`src/rtl/cmp_sort_pkg.sv`:
```
// ----------------------------------------------------------------------------
// cmp_sort_pkg
// Shared definitions for the cmp_sort_ctrl bubble-sort sequencer:
//   state_t     - controller states (IDLE, COMPARE, DONE)
//   ELEM_W      - width of one sorted element
//   SWAP_CNT_W  - width of the saturating swap counter
//   clog2()     - index/pass counter width for N elements (minimum 1)
// ----------------------------------------------------------------------------
package cmp_sort_pkg;

    typedef enum logic [1:0] {
        IDLE    = 2'd0,
        COMPARE = 2'd1,
        DONE    = 2'd2
    } state_t;

    localparam int ELEM_W     = 8;
    localparam int SWAP_CNT_W = 8;

    function automatic int clog2(input int n);
        int w;
        w = 1;
        while ((1 << w) < n) begin
            w = w + 1;
        end
        return w;
    endfunction

endpackage

```
`src/rtl/cmp_sort_ctrl_comparator8.sv`:
```
// ----------------------------------------------------------------------------
// comparator8
// Unsigned magnitude comparator shared by the sort controller.
// Ports:
//   a, b : operands (ELEM_W bits, unsigned)
//   g    : a >  b
//   e    : a == b
//   l    : a <  b
// Exactly one of g/e/l is high at any time.
// ----------------------------------------------------------------------------
module comparator8
    import cmp_sort_pkg::*;
(
    input  logic [ELEM_W-1:0] a,
    input  logic [ELEM_W-1:0] b,
    output logic              g,
    output logic              e,
    output logic              l
);

    assign g = (a > b);
    assign e = (a == b);
    assign l = (a < b);

endmodule

```
`src/rtl/cmp_sort_ctrl.sv`:
```
// ----------------------------------------------------------------------------
// cmp_sort_ctrl
// Bubble-sort sequencer: sorts N unsigned bytes using one shared comparator,
// one compare-and-swap per clock.
// Parameters:
//   N        - number of elements (2..8)
//   DESCEND  - 0: ascending (element 0 smallest), 1: descending
// Ports:
//   clk        - rising-edge clock
//   rst        - asynchronous active-high reset
//   start      - load request, sampled only in IDLE
//   data_in    - N packed elements, element i = data_in[i*8 +: 8]
//   busy       - high while in COMPARE
//   done       - one-cycle pulse, data_out/swap_count valid
//   data_out   - sorted elements, same packing, held until the next sort ends
//   swap_count - swaps performed by the last sort (saturates at 8'hFF)
// Build option:
//   CMP_SORT_EARLY_EXIT_EN - when defined, a pass with no swaps ends the sort
//   early; otherwise every sort runs N-1 full passes.
// ----------------------------------------------------------------------------
module cmp_sort_ctrl
    import cmp_sort_pkg::*;
#(
    parameter int N       = 4,
    parameter int DESCEND = 0
) (
    input  logic                  clk,
    input  logic                  rst,
    input  logic                  start,
    input  logic [N*ELEM_W-1:0]   data_in,
    output logic                  busy,
    output logic                  done,
    output logic [N*ELEM_W-1:0]   data_out,
    output logic [SWAP_CNT_W-1:0] swap_count
);

    localparam int IDX_W = clog2(N);

    state_t              state_q, state_d;
    logic [ELEM_W-1:0]   elem_q [N];
    logic [ELEM_W-1:0]   elem_d [N];
    logic [IDX_W-1:0]    idx_q;
    logic [IDX_W-1:0]    idx_nxt;
    logic [IDX_W-1:0]    pass_q;
    logic [ELEM_W-1:0]   cmp_a, cmp_b;
    logic                cmp_g, cmp_e, cmp_l;
    logic                swap;
    logic                last_pair;
    logic                last_pass;
    logic                end_sort;
    logic [N*ELEM_W-1:0] sorted_flat;
`ifdef CMP_SORT_EARLY_EXIT_EN
    logic                swapped_q;
`endif

    assign idx_nxt = idx_q + 1'b1;
    assign cmp_a   = elem_q[idx_q];
    assign cmp_b   = elem_q[idx_nxt];

    comparator8 u_cmp (
        .a (cmp_a),
        .b (cmp_b),
        .g (cmp_g),
        .e (cmp_e),
        .l (cmp_l)
    );

    // Equal operands never swap, which keeps the sort stable.
    assign swap = (state_q == COMPARE) && !cmp_e &&
                  ((DESCEND != 0) ? cmp_l : cmp_g);

    assign last_pair = (idx_q  == IDX_W'(N-2));
    assign last_pass = (pass_q == IDX_W'(N-2));

`ifdef CMP_SORT_EARLY_EXIT_EN
    // The swap happening on the last pair still counts toward this pass.
    assign end_sort = last_pair && (last_pass || !(swapped_q || swap));
`else
    assign end_sort = last_pair && last_pass;
`endif

    assign busy = (state_q == COMPARE);
    assign done = (state_q == DONE);

    // Element array as it will look after this edge; data_out samples it
    // so the final swap is already included when done is raised.
    always_comb begin
        for (int i = 0; i < N; i++) begin
            elem_d[i] = elem_q[i];
        end
        if (swap) begin
            elem_d[idx_q]   = cmp_b;
            elem_d[idx_nxt] = cmp_a;
        end
        sorted_flat = '0;
        for (int i = 0; i < N; i++) begin
            sorted_flat[i*ELEM_W +: ELEM_W] = elem_d[i];
        end
    end

    always_comb begin
        state_d = state_q;
        case (state_q)
            IDLE:    if (start)    state_d = COMPARE;
            COMPARE: if (end_sort) state_d = DONE;
            DONE:                  state_d = IDLE;
            default:               state_d = IDLE;
        endcase
    end

    always_ff @(posedge clk or posedge rst) begin
        if (rst) begin
            state_q    <= IDLE;
            idx_q      <= '0;
            pass_q     <= '0;
            swap_count <= '0;
            data_out   <= '0;
`ifdef CMP_SORT_EARLY_EXIT_EN
            swapped_q  <= 1'b0;
`endif
        end else begin
            state_q <= state_d;
            if (state_q == IDLE && start) begin
                idx_q      <= '0;
                pass_q     <= '0;
                swap_count <= '0;
`ifdef CMP_SORT_EARLY_EXIT_EN
                swapped_q  <= 1'b0;
`endif
            end else if (state_q == COMPARE) begin
                if (swap && swap_count != '1) begin
                    swap_count <= swap_count + 1'b1;
                end
                if (last_pair) begin
                    idx_q     <= '0;
                    pass_q    <= pass_q + 1'b1;
`ifdef CMP_SORT_EARLY_EXIT_EN
                    swapped_q <= 1'b0;
`endif
                end else begin
                    idx_q     <= idx_nxt;
`ifdef CMP_SORT_EARLY_EXIT_EN
                    if (swap) swapped_q <= 1'b1;
`endif
                end
                if (end_sort) begin
                    data_out <= sorted_flat;
                end
            end
        end
    end

    // Element storage is pure data: loaded on start, rewritten while sorting.
    always_ff @(posedge clk) begin
        if (state_q == IDLE && start) begin
            for (int i = 0; i < N; i++) begin
                elem_q[i] <= data_in[i*ELEM_W +: ELEM_W];
            end
        end else if (state_q == COMPARE) begin
            for (int i = 0; i < N; i++) begin
                elem_q[i] <= elem_d[i];
            end
        end
    end

endmodule

```
`config.mk`:
```
export PLATFORM = ihp-sg13g2
export DESIGN_NAME = cmp_sort_ctrl
export DESIGN_NICKNAME = d
export VERILOG_FILES = /design/src/rtl/cmp_sort_pkg.sv /design/src/rtl/cmp_sort_ctrl_comparator8.sv /design/src/rtl/cmp_sort_ctrl.sv
export SDC_FILE = /design/constraint.sdc
export NUM_CORES = 1
export LEC_CHECK = 0
export BUFFER_PORTS_ARGS = -buffer_cell sg13g2_buf_2
export CAP_MARGIN = 15
export CORE_MARGIN = 20
export CORE_UTILIZATION = 35
export CTS_BUF_LIST = sg13g2_buf_16
export CTS_CLUSTER_DIAMETER = 80
export DETAILED_ROUTE_END_ITERATION = 12
export PLACE_DENSITY = 0.52
export SLEW_MARGIN = 20
export SYNTH_ARGS = -nofsm -noshare
export SYNTH_HDL_FRONTEND = slang
export SYNTH_SLANG_ARGS = --single-unit
```
`constraint.sdc`:
```
create_clock -name clk -period 2.6 [get_ports clk]
set_input_delay 0.78 -clock clk [delete_from_list [all_inputs] [get_ports clk]]
set_output_delay 0.78 -clock clk [all_outputs]
set_load 0.02 [all_outputs]
```
# Word level (Yosys, flattened, before mapping)
# Memories as Yosys holds them, arrays and structs flattened.
# Index checks and enable logic that the tools add are counted.
word_totals:
  regBits: 46
  word_cells: 73
  inputBits: 35
  memories: 1
  output_inout_bits: 42
  latch_bits: 0
  rom_bits: 0
  ramBits: 32
mem_list:
  columns: ["name", "depth", "word_bits", "read_ports", "rd_clocked_by_memory_dff", "write_ports", "line", "rtl"]
  rows:
  - ["elem_q", 4, 8, 6, 0, 4, "cmp_sort_ctrl.sv:40", "logic [ELEM_W-1:0] elem_q [N];"]
op_classes:
  bitwise_logic: 7
  multipliers: 0
  eq_ne: 8
  n_reduce_logical: 16
  n_addsub: 3
  n_shift: 0
  n_mux: 28
  magnitude_cmp: 5
  n_div: 0
op_table:
  columns: ["cell", "n"]
  rows:
  - ["2-to-1 mux 8 bit", 9]
  - ["bitwise mux 32 bit", 2]
  - ["demux 8 bit (select 2 bit)", 2]
  - ["2-to-1 mux 32 bit", 1]
  - ["2-to-1 mux 2 bit", 8]
  - ["adder 8 x 1 -> 8 bit (second input constant)", 1]
  - ["equality test 8 bit", 1]
  - ["greater-than comparator 8 bit", 1]
  - ["!= test 8 bit (second input constant)", 1]
  - ["logical AND 1 bit", 7]
  - ["equality test 2 bit (second input constant)", 3]
  - ["greater-or-equal comparator 3 bit (second input constant)", 2]
  - ["< comparator 3 x 1 -> 1 bit (second input constant)", 2]
  - ["NOT 2 -> 3 bit", 2]
  - ["AND reduction 2 bit", 3]
  - ["nonzero test 2 bit", 3]
  - ["2-to-1 mux 1 bit", 5]
  - ["adder 2 x 1 -> 2 bit (second input constant)", 2]
  - ["bitwise OR 1 bit", 4]
  - ["case mux 2 bit (2 select lines)", 1]
  - ["AND reduction 3 bit", 1]
  - ["equality test 2 x 1 -> 1 bit (second input constant)", 1]
  - ["logical NOT 2 bit", 1]
  - ["!= test 2 x 1 -> 1 bit (second input constant)", 1]
  - ["3 further kinds", 3]

# Depth between registers and ports, before layout
# Gate-level depths: netlist of run 1.
# An unclocked memory read counts as a cell.
logic_depth:
  word_depth: 10
  ltp_mapped: 13
  depth_no_buf: 9

# Cells and area by module
# From an unflattened synthesis of run 1, not the netlist that was laid out.
unflattened:
  hier_cells: 532
  area_unflattened_um2: 8847.5
modules_own_cells:
  columns: ["mod", "area_each_um2", "seq_area_each_um2", "n_inst", "cells_per_inst"]
  rows:
  - ["cmp_sort_ctrl", 8517.3, 3821.1, 1, 500]
  - ["comparator8", 330.2, 0.0, 1, 32]

# Worst setup path after synthesis of run 1
# Ideal clock, no wire load.
synth_timing:
  path_kind: "flip-flop to flip-flop"
  startpoint: "register idx_q[0]"
  endpoint: "register data_out[26]"
  path_stages_with_launch: 11
  n_path_buf: 4
  setup_ps: 122
  t_arrival_ps: 1777
  period_less_slack_ps: 1899
  slack_ps: 701
  required_ps: 2478
  cell_sequence: "dfrbpq_1 > buf_8 > buf_1 > mux4_1 > nor4_1 > a221oi_1 > buf_4 > o21ai_1 > buf_4 > mux2_1 > mux2_1"
synth_between:
  elab_chain_cells: 8
  word_cells_on_any_way: 25
  classes_between: "add/sub (1); order compare (5); eq/ne (2); mux (7); bitwise (2); reduce/logical (7); memory (1)"
synth_rtl:
  columns: ["element", "line", "rtl"]
  rows:
  - ["start: declaration", "cmp_sort_ctrl.sv:42", "logic [IDX_W-1:0] idx_q;"]
  - ["start signal: assignment", "cmp_sort_ctrl.sv:141", "idx_q <= idx_nxt;"]
  - ["parallel branches: the longest is 8 deep, another holds memory (4 x 8 bit)", null, null]
  - ["end signal: assignment", "cmp_sort_ctrl.sv:147", "data_out <= sorted_flat;"]
  - ["end: declaration", "cmp_sort_ctrl.sv:33", "output logic [N*ELEM_W-1:0] data_out,"]
# Parallel ways; which one is timed is not known.
# A chain may end at the register's enable or synchronous reset.

# Worst setup path in the final report of run 1
layout_timing:
  startpoint: "register idx_q[0]"
  endpoint: "register data_out[28]"
# Same word-level chain as after synthesis.

==> impl_results.md, run 1 <==
- HP Class: reg2reg
- Post-CTS setup buffers: 0
- Area grow syn2layout: 16.0%
- Overflow after GRT: 0
- DR vias: about 5000
- Final WL: ~25000 um
- Inserted Clock Buffers: 17
- Die height: about 210 um
- Metal3 routed WL: approximately 11000 um
- Tapcells: 0
- Drt pass-1 iters: 5
- H-Tree Depth: 4
- CTS tree: done
- Crit path arrival time: between 2 and 3 ns
- Worst skew pair latency: approximately 0.23 ns
- HPWL after detailed placement: ~20000 um
- Metal4 Routed Length: around 1200 um
- WL per Instance: 32.2 um
- RSZ-0062 raised after global routing: no
- Netlist cell types: 37
- Synthesized instance count: approximately 620
- Root Driver: buf_16
- CP endpoint kind: flip-flop
- Share of cells above drive strength 1: about 14%
- Status: finished, violations left
- First-pass GRT wire length: between 30000 and 40000 um
- Failing checks: fanout limit
- # IOs: slightly below 80
- Total GRT Usage: under 10%
- Hold Vio Cnt, Final: 0
- Slew @ Worst Pin: 0.344 ns
- Slew HR: between 80 and 90%
- Startpoint types: flip-flop
- Total core area: roughly 0.026 mm2
- Post_cts resized: 0
- Routed Antenna Nets: 0
- Largest net degree at the start of global routing: 17
- Residual DRC: 0
- Footprint of the multi-input gates: about 0.0047 mm2
- Initial antenna violation count: 0
- Final net count: ~800
- Register area: 0.00382 mm2
- ANT cells: 0
- Top cell type's share of synthesized area: 40.1%
- Leading area contributor after synthesis: dfrbpq_1
- Initial Util: between 30% and 40%
- Clock sinks: 78
- CP top delay family: simple AND/OR/NAND/NOR gates
- Pins over their fanout limit: 1
- Crit path cell chain: buf_1, buf_2, or2_1, a221oi_1, nor4_1, nor3_1, a221oi_1, nand2b_1, buf_1, buf_1, a22oi_1, mux2_1
- Sequential element share of the synthesized area: 40.1%
- CTS Buffer Depth: 2
- Classification of the worst setup path: reg2reg
- Max Slew Vio Count: 0
- Final setup violation count: 0
- Number of max-cap violations: 0
- Post-synth top flop: dfrbpq_1
- Top routing layer used: Metal5
- Setup TNS: 0 ns
- Vias in the first global route: about 5000
- DR iter-0 viols: ~320
- CP bufs+invs: 4
- Crit Path Max Fanout: 8
- Syn Area/Cell: 15.4 um2
- Final min period: ~2.4 ns
- FP Rows: 42
- Clk_skew: 0.0189 ns
- #FFs+latches synth: a little under 80
- # fillers: approximately 1700
- Synth area leaders: dfrbpq_1 (40%), mux2_1 (5.9%), o21ai_1 (5.9%)
- Syn. warnings: 1
- Most used cell, CP: buf_1
- Post-CTS Hold Fix Bufs: 0
- Slowest library cell on the worst path: dfrbpq_1
- Final Cycle Share: between 90% and 100%
- Mapped Area: 0.00954 mm2
- Metal2 WL: approximately 12000 um
- Die W: between 200 and 250 um
- IO buf count: 76
- Die area: roughly 0.042 mm2
- Routability congestion estimate from global placement: ~0.53
- Biggest cell delay along the critical path: roughly 0.33 ns
- DR vias/cell: around 6.6
- Worst endpoint required time: around 2.7 ns
- Fmax: 411 MHz
- Clk slew on worst S/H paths: roughly 0.02 ns
path summary, 6_finish.rpt:
| check | startpoint | to | slack [ns] | cells after the start |
|---|---|---|---|---|
| worst max-delay path | idx_q[0] | data_out[28] | 0.17 | 12 |
| worst min-delay path | data_out[15] | data_out[15] | 0.29 | 2 |
| worst max register to register | idx_q[0] | data_out[28] | 0.17 | 12 |
| worst min register to register | data_out[15] | data_out[15] | 0.29 | 2 |
| max in group asynchronous | rst | data_out[11] | 1.17 | 4 |
| min in group asynchronous | rst | pass_q[1] | 0.93 | 2 |
worst register-to-register path, stage delays in order, from the launching register on:
cell      delay, ns
dfrbpq_1       0.33
buf_1          0.19
buf_2          0.14
or2_1          0.12
a221oi_1       0.06
nor4_1         0.32
nor3_1         0.15
a221oi_1       0.25
nand2b_1       0.18
buf_1          0.15
buf_1          0.18
a22oi_1        0.10
mux2_1         0.15
metal layers:
layer	global-route usage, %	vias up
Metal1	-	2486
Metal2	19.2	2331
Metal3	12.9	182
Metal4	0.126	7
Metal5	0	-
through the flow:
stage,hold WS [ns],worst slack [ns],util [%],cells,area (um2)
after CTS,0.284,0.204,42.3,762,11100
after floorplan,0.306,0.701,-,652,9770
final,0.287,0.168,42.3,762,11100
after detailed placement,0.278,0.226,39.3,743,10300
after global placement,0.275,0.320,39.3,743,10300
after global routing,0.312,0.0337,42.3,762,11100
final cells by class:
class / instances / share of cell area, %
clock buffers: 17 / 6.97
clock inverters: 2 / 0.0984
inverters: 56 / 3.03
multi-input cells: 427 / 42.1
flip-flops and latches: 78 / 34.5
tie cells: 32 / 2.10
repair buffers: 150 / 11.2
kinds of logic after synthesis:
group           count (synthesis)  share of synthesized area (%)
simple gates                  196                           17.4
xor+xnor                        6                          0.913
flops                          78                           40.1
buf+inv                       115                           11.1
mux                            40                           9.49
compound gates                185                           21.0
other cells                     1                         0.0761
cell usage after synthesis, types with 2 or more instances:
library cell / number
buf_4: 13
nand3_1: 5
a21o_1: 25
buf_2: 9
mux4_1: 9
nand2_1: 45
nand2b_2: 2
nor2b_1: 26
buf_8: 9
and3_1: 2
inv_1: 54
xor2_1: 5
nor4_1: 4
nand3b_1: 2
o21ai_1: 62
nor3_1: 4
or3_1: 5
a22oi_1: 33
a221oi_1: 32
a21oi_1: 33
mux2_1: 31
nor2_1: 66
nand2b_1: 17
and2_1: 6
dfrbpq_1: 78
or2_1: 5
buf_1: 27
nand4_1: 3
cells in the final DEF (no fill, tap or decap), types with 3 or more instances in the layout:
cell and instances:
nor2b_1 26, nand4_1 3, mux4_1 9, nor2_1 66, nor3_1 4, nand3_1 5
a221oi_1 32, xor2_1 5, nand2_1 45, nor4_1 4, and2_1 6, a21o_1 25
buf_16 17, a21oi_1 33, nand2b_1 17, a22oi_1 33, inv_1 56, tiehi 32
buf_2 84, dfrbpq_1 78, buf_1 66, or2_1 5, o21ai_1 62, mux2_1 31
or3_1 5
state kept, by name, indices dropped and copies added, names as in the netlist:
| name | flops |
|---|---|
| state_q | 2 |
| idx_q | 2 |
| elem_q | 32 |
| data_out | 32 |
| swap_count | 8 |
| pass_q | 2 |
Power of run 1 is left out: the tool's default activity adds up to more than one toggle a clock period on the data nets, which glitch-free logic cannot reach.
==> run 2, diff against run 1 <==
==> constraint.sdc (replaced) <==
create_clock -name clk -period 2.6 [get_ports clk]
set_input_delay 0.39 -clock clk [delete_from_list [all_inputs] [get_ports clk]]
set_output_delay 0.39 -clock clk [all_outputs]
set_load 0.02 [all_outputs]
==> run 2 against run 1 <==
Setup slack better by 0.089 ns. Highest routed layer unchanged. Via count is 0.36% lower. Wire length hardly changed. Cell count is 0.13% higher. The run still ends with fanout limit unresolved. Clock skew is 0.0027 ns higher. Core utilization hardly changed.
==> impl_results.md, run 2 (synthesis gave the netlist of run 1 again) <==
- First-pass GRT wire length: between 30000 and 40000 um
- Clk_skew: 0.0216 ns
- Metal2 WL: between 10000 and 15000 um
- Metal3 routed WL: about 11000 um
- Worst hold endpoint: data_out[8]
- Worst endpoint required time: about 2.7 ns
- Hold Startpoint: data_out[8]
- WL per Instance: approximately 32 um
- Crit path cell chain: buf_1, or2_1, a221oi_1, nor4_1, nor4_1, a221oi_1, o21ai_1, buf_1, buf_1, or2_1, a221oi_1
- Post-CTS setup buffers: 0
- Worst skew pair latency: 0.23 ns
- Share of cells above drive strength 1: 13.5%
- # IOs: 77
- IO buf count: 76
- CTS Buffer Depth: 2
- RR Startpoint: idx_q[0]
- Drt pass-1 iters: 4
- Classification of the worst setup path: reg2reg
- Fin Hold WS: approximately 0.29 ns
- Clock sinks: ~80
- Metal4 Routed Length: 1210 um
- Final Core Density: between 40% and 50%
- Total GRT Usage: ~7.9%
- Tapcells: 0
- ANT cells: 0
- Pins over their fanout limit: 1
- Worst reg2reg endpoint: elem_q[0][2]
- Routed Antenna Nets: 0
- Final net count: between 700 and 800
- HP Class: reg2reg
- Worst R2R Setup Slack: between 0.2 and 0.3 ns
- Number of max-cap violations: 0
- Die area: roughly 0.042 mm2
- Residual DRC: 0
- Slew HR: a little over four fifths
- Post-CTS Hold Fix Bufs: 0
- R2R depth: 11
- RSZ-0062 raised after global routing: no
- CP Launch Point: idx_q[0]
- DR iter-0 viols: 228
- Status: finished, violations left
- Area grow syn2layout: 16.0%
- DR vias/cell: approximately 6.5
- Commonest non-fill, non-tap cell in the layout: buf_2
- FP Rows: 42
- Largest net degree at the start of global routing: 17
- Root Driver: buf_16
- Final setup violation count: 0
- Fmax: ~430 MHz
- Slew @ Worst Pin: between 0.3 and 0.4 ns
- CP endpoint kind: flip-flop
- Die W: 205 um
- Die height: approximately 200 um
- Routability congestion estimate from global placement: around 0.52
- DR vias: 4988
- Hold depth: 2
- Crit Path Max Fanout: 8
- Total core area: 0.0261 mm2
- Overflow after GRT: 0
- Biggest regs: data_out x32, elem_q x32, swap_count x8
- Slowest library cell on the worst path: dfrbpq_1
- Post_cts resized: 0
- Final Cycle Share: between 90% and 100%
- Vias in the first global route: just over 5000
- Crit path arrival time: around 2.4 ns
- Most frequent cells in the layout: buf_2 (79), dfrbpq_1 (78), buf_1 (71), nor2_1 (66), o21ai_1 (62)
- Initial Util: a little over a third
- H-Tree Depth: 4
- Biggest cell delay along the critical path: 0.35 ns
- Max Slew Vio Count: 0
- Setup TNS: 0 ns
- HPWL after detailed placement: just under 20000 um
- Initial antenna violation count: 0
- Inserted Clock Buffers: 17
- Final WL: approximately 25000 um
- Clk slew on worst S/H paths: around 0.030 ns
- Failing checks: fanout limit
- CTS tree: done
- Final min period: ~2.3 ns
- Startpoint types: flip-flop
- Hold Vio Cnt, Final: 0
-- run 2: cell types whose count changed in the layout (fill, tap and decap cells not counted) --
cell   change
buf_4      +1
buf_1      +5
buf_2      -5
-- run 2: stage by stage --
step / setup slack (ns) / area (um2) / cells
after global placement: 0.370 / 10300 / 744
after detailed placement: 0.294 / 10300 / 744
after global routing: 0.0764 / 11100 / 763
after floorplan: 0.701 / 9770 / 652
final: 0.257 / 11100 / 763
after CTS: 0.288 / 11100 / 763
-- run 2: per-layer routing --
| metal | vias to the layer above | global-route usage [%] | part of all wire, % |
|---|---|---|---|
| Metal3 | 169 | 13.1 | 46 |
| Metal5 | - | 0 | 0.061 |
| Metal4 | 2 | 0.315 | 4.9 |
| Metal1 | 2484 | - | - |
| Metal2 | 2333 | 18.9 | 49 |
-- run 2: how the worst max path moves through the flow --
stage	slack, ns	depth (start not counted)	to
after floorplan	0.70	10	data_out[26]
after global placement	0.37	11	elem_q[0][2]
after detailed placement	0.29	10	data_out[21]
after CTS	0.29	11	elem_q[0][2]
after global routing	0.08	12	data_out[17]
final	0.26	11	elem_q[0][2]
-- run 2: worst max-delay path, delay by kind of cell, from the launching register on --
family / cells / cell delay, ns
and+or+nand+nor: 4 / 0.73
buffers and inverters: 3 / 0.55
DFF: 1 / 0.35
AOI/OAI and AO/OA: 4 / 0.58
-- run 2: layout make-up --
class                      count  area [um2]
fill                        1691       15100
multi-input combinational    427        4650
sequential                    78        3820
timing repair buffer         151        1250
clock buffer                  17         771
inverter                      56         336
tie                           32         232
clock inverter                 2        10.9
Power of run 2 is left out for the same reason.
==> run 3, diff against run 2 <==
--- a/config.mk
+++ b/config.mk
@@ -12,6 +12,7 @@
 export CTS_BUF_LIST = sg13g2_buf_16
 export CTS_CLUSTER_DIAMETER = 80
 export DETAILED_ROUTE_END_ITERATION = 12
+export MAX_ROUTING_LAYER = Metal4
 export PLACE_DENSITY = 0.52
 export SLEW_MARGIN = 20
 export SYNTH_ARGS = -nofsm -noshare
==> constraint.sdc (replaced) <==
create_clock -name clk -period 2.6 [get_ports clk]
set_input_delay 0.39 -clock clk [delete_from_list [all_inputs] [get_ports clk]]
set_output_delay 0.39 -clock clk [all_outputs]
set_load 0.01 [all_outputs]
==> run 3 against run 2 <==
The run still ends with fanout limit unresolved. Die area stayed put. Setup slack worse by 0.028 ns. Via count hardly changed. Global-route usage is 3.1 points higher. First-iteration DRC count is 9.2% higher. Cell area stayed put. Critical path type unchanged.
==> impl_results.md, run 3 (synthesis gave the netlist of run 1 again) <==
- Status: finished, violations left
- Failing checks: fanout limit
- CTS tree: done
- Placed Area: 0.0103 mm2
- Total GRT Usage: 11.0%
- Final net count: approximately 800
- Fmax: 422 MHz
- # fillers: 1691
- Worst reg2reg endpoint: elem_q[0][2]
- Die W: 205 um
- Die height: 205 um
- Clk_skew: 0.0179 ns
- Worst R2R Setup Slack: 0.23 ns
- Classification of the worst setup path: reg2reg
- Root Driver: buf_16
- Share of cells above drive strength 1: approximately 13%
- Worst hold endpoint: data_out[8]
- Hold Vio Cnt, Final: 0
- FP Rows: 42
- First-pass GRT wire length: ~37000 um
- Initial Util: between 30 and 40%
- Final worst slack: around 0.23 ns
- Tapcells: 0
- Pins over their fanout limit: 1
- ANT cells: 0
- Biggest regs: data_out x32, elem_q x32, swap_count x8
- Initial antenna violation count: 0
- Drt pass-1 iters: 5
- Most frequent cells in the layout: buf_2 (79), dfrbpq_1 (78), buf_1 (71), nor2_1 (66), o21ai_1 (62)
- DR iter-0 viols: 249
- Overflow after GRT: 0
- Crit Path Max Fanout: 8
- Final Cycle Share: 91.2%
- DR vias/cell: around 6.5
- Worst endpoint required time: ~2.7 ns
- Die area: 0.0421 mm2
- Final min period: around 2.4 ns
- Number of max-cap violations: 0
- Final WL: around 25000 um
- Residual DRC: 0
- Vias in the first global route: 5184
- Routed Antenna Nets: 0
- Post-CTS Hold Fix Bufs: 0
- Clock sinks: slightly below 80
- Startpoint types: flip-flop
- RR Startpoint: idx_q[0]
- Post-CTS setup buffers: 0
- Final instance area: roughly 0.011 mm2
- Slew HR: between 80% and 90%
- Worst skew pair latency: 0.23 ns
- Post_cts resized: 0
- IO buf count: 76
- Clk slew on worst S/H paths: around 0.030 ns
- RSZ-0062 raised after global routing: no
- Total core area: 0.0261 mm2
- CTS Buffer Depth: 2
- Footprint of the multi-input gates: 0.00465 mm2
- HP Class: reg2reg
- Setup TNS: 0 ns
- HPWL after detailed placement: slightly below 20000 um
- DR vias: 4984
- Hold depth: 2
- CP endpoint kind: flip-flop
- Metal2 WL: between 10000 and 15000 um
- Metal3 routed WL: around 11000 um
- Commonest non-fill, non-tap cell in the layout: buf_2
- Hold Startpoint: data_out[8]
- H-Tree Depth: 4
- # IOs: 77
- Register area: 0.00382 mm2
- Routability congestion estimate from global placement: around 0.64
- Final setup violation count: 0
- Worst slack, placed: a little under 0.3 ns
- Slew @ Worst Pin: roughly 0.38 ns
- Crit path arrival time: roughly 2.4 ns
- WL per Instance: 32.2 um
- Largest net degree at the start of global routing: 17
- Max Slew Vio Count: 0
- Metal4 Routed Length: between 1000 and 1500 um
- R2R depth: 11
- Area grow syn2layout: 16.0%
- Inserted Clock Buffers: 17
## run 3: worst max path at each step
stage / endpoint / start / slack, ns / cells after the start
CTS: elem_q[0][2] / idx_q[0] / 0.29 / 11
detailed placement: data_out[21] / idx_q[0] / 0.29 / 10
finish: elem_q[0][2] / idx_q[0] / 0.23 / 11
global placement: elem_q[0][2] / idx_q[0] / 0.37 / 11
global route: data_out[17] / idx_q[0] / 0.08 / 12
floorplan: data_out[26] / idx_q[0] / 0.70 / 10
## run 3: critical path, cell delays in order, from the launching register on
cell and delay [ns]:
dfrbpq_1 0.35, buf_1 0.22, or2_1 0.14, a221oi_1 0.05
nor4_1 0.31, nor3_1 0.14, a221oi_1 0.23, o21ai_1 0.17
buf_1 0.19, buf_1 0.15, or2_1 0.13, a221oi_1 0.16
## run 3: metal layers
layer | track usage, % | share of wire (%) | up-vias
Metal5 | - | 0 | -
Metal4 | 0.378 | 4.5 | 0
Metal3 | 13.0 | 46 | 154
Metal2 | 19.0 | 49 | 2340
Metal1 | - | - | 2490
## run 3: through the flow
stage	utilization (%)	std cells	hold slack [ns]
final	42.4	763	0.292
after global routing	42.4	763	0.306
after CTS	42.4	763	0.289
after detailed placement	39.4	744	0.281
after global placement	39.4	744	0.273
after floorplan	-	652	0.288
## run 3: cell type report
class	count	share of cell area, %
flip-flops and latches	78	34.5
repair buffers	151	11.3
tie cells	32	2.10
multi-input cells	427	42.0
clock inverters	2	0.0983
clock buffers	17	6.96
inverters	56	3.03
Power of run 3 is left out for the same reason.
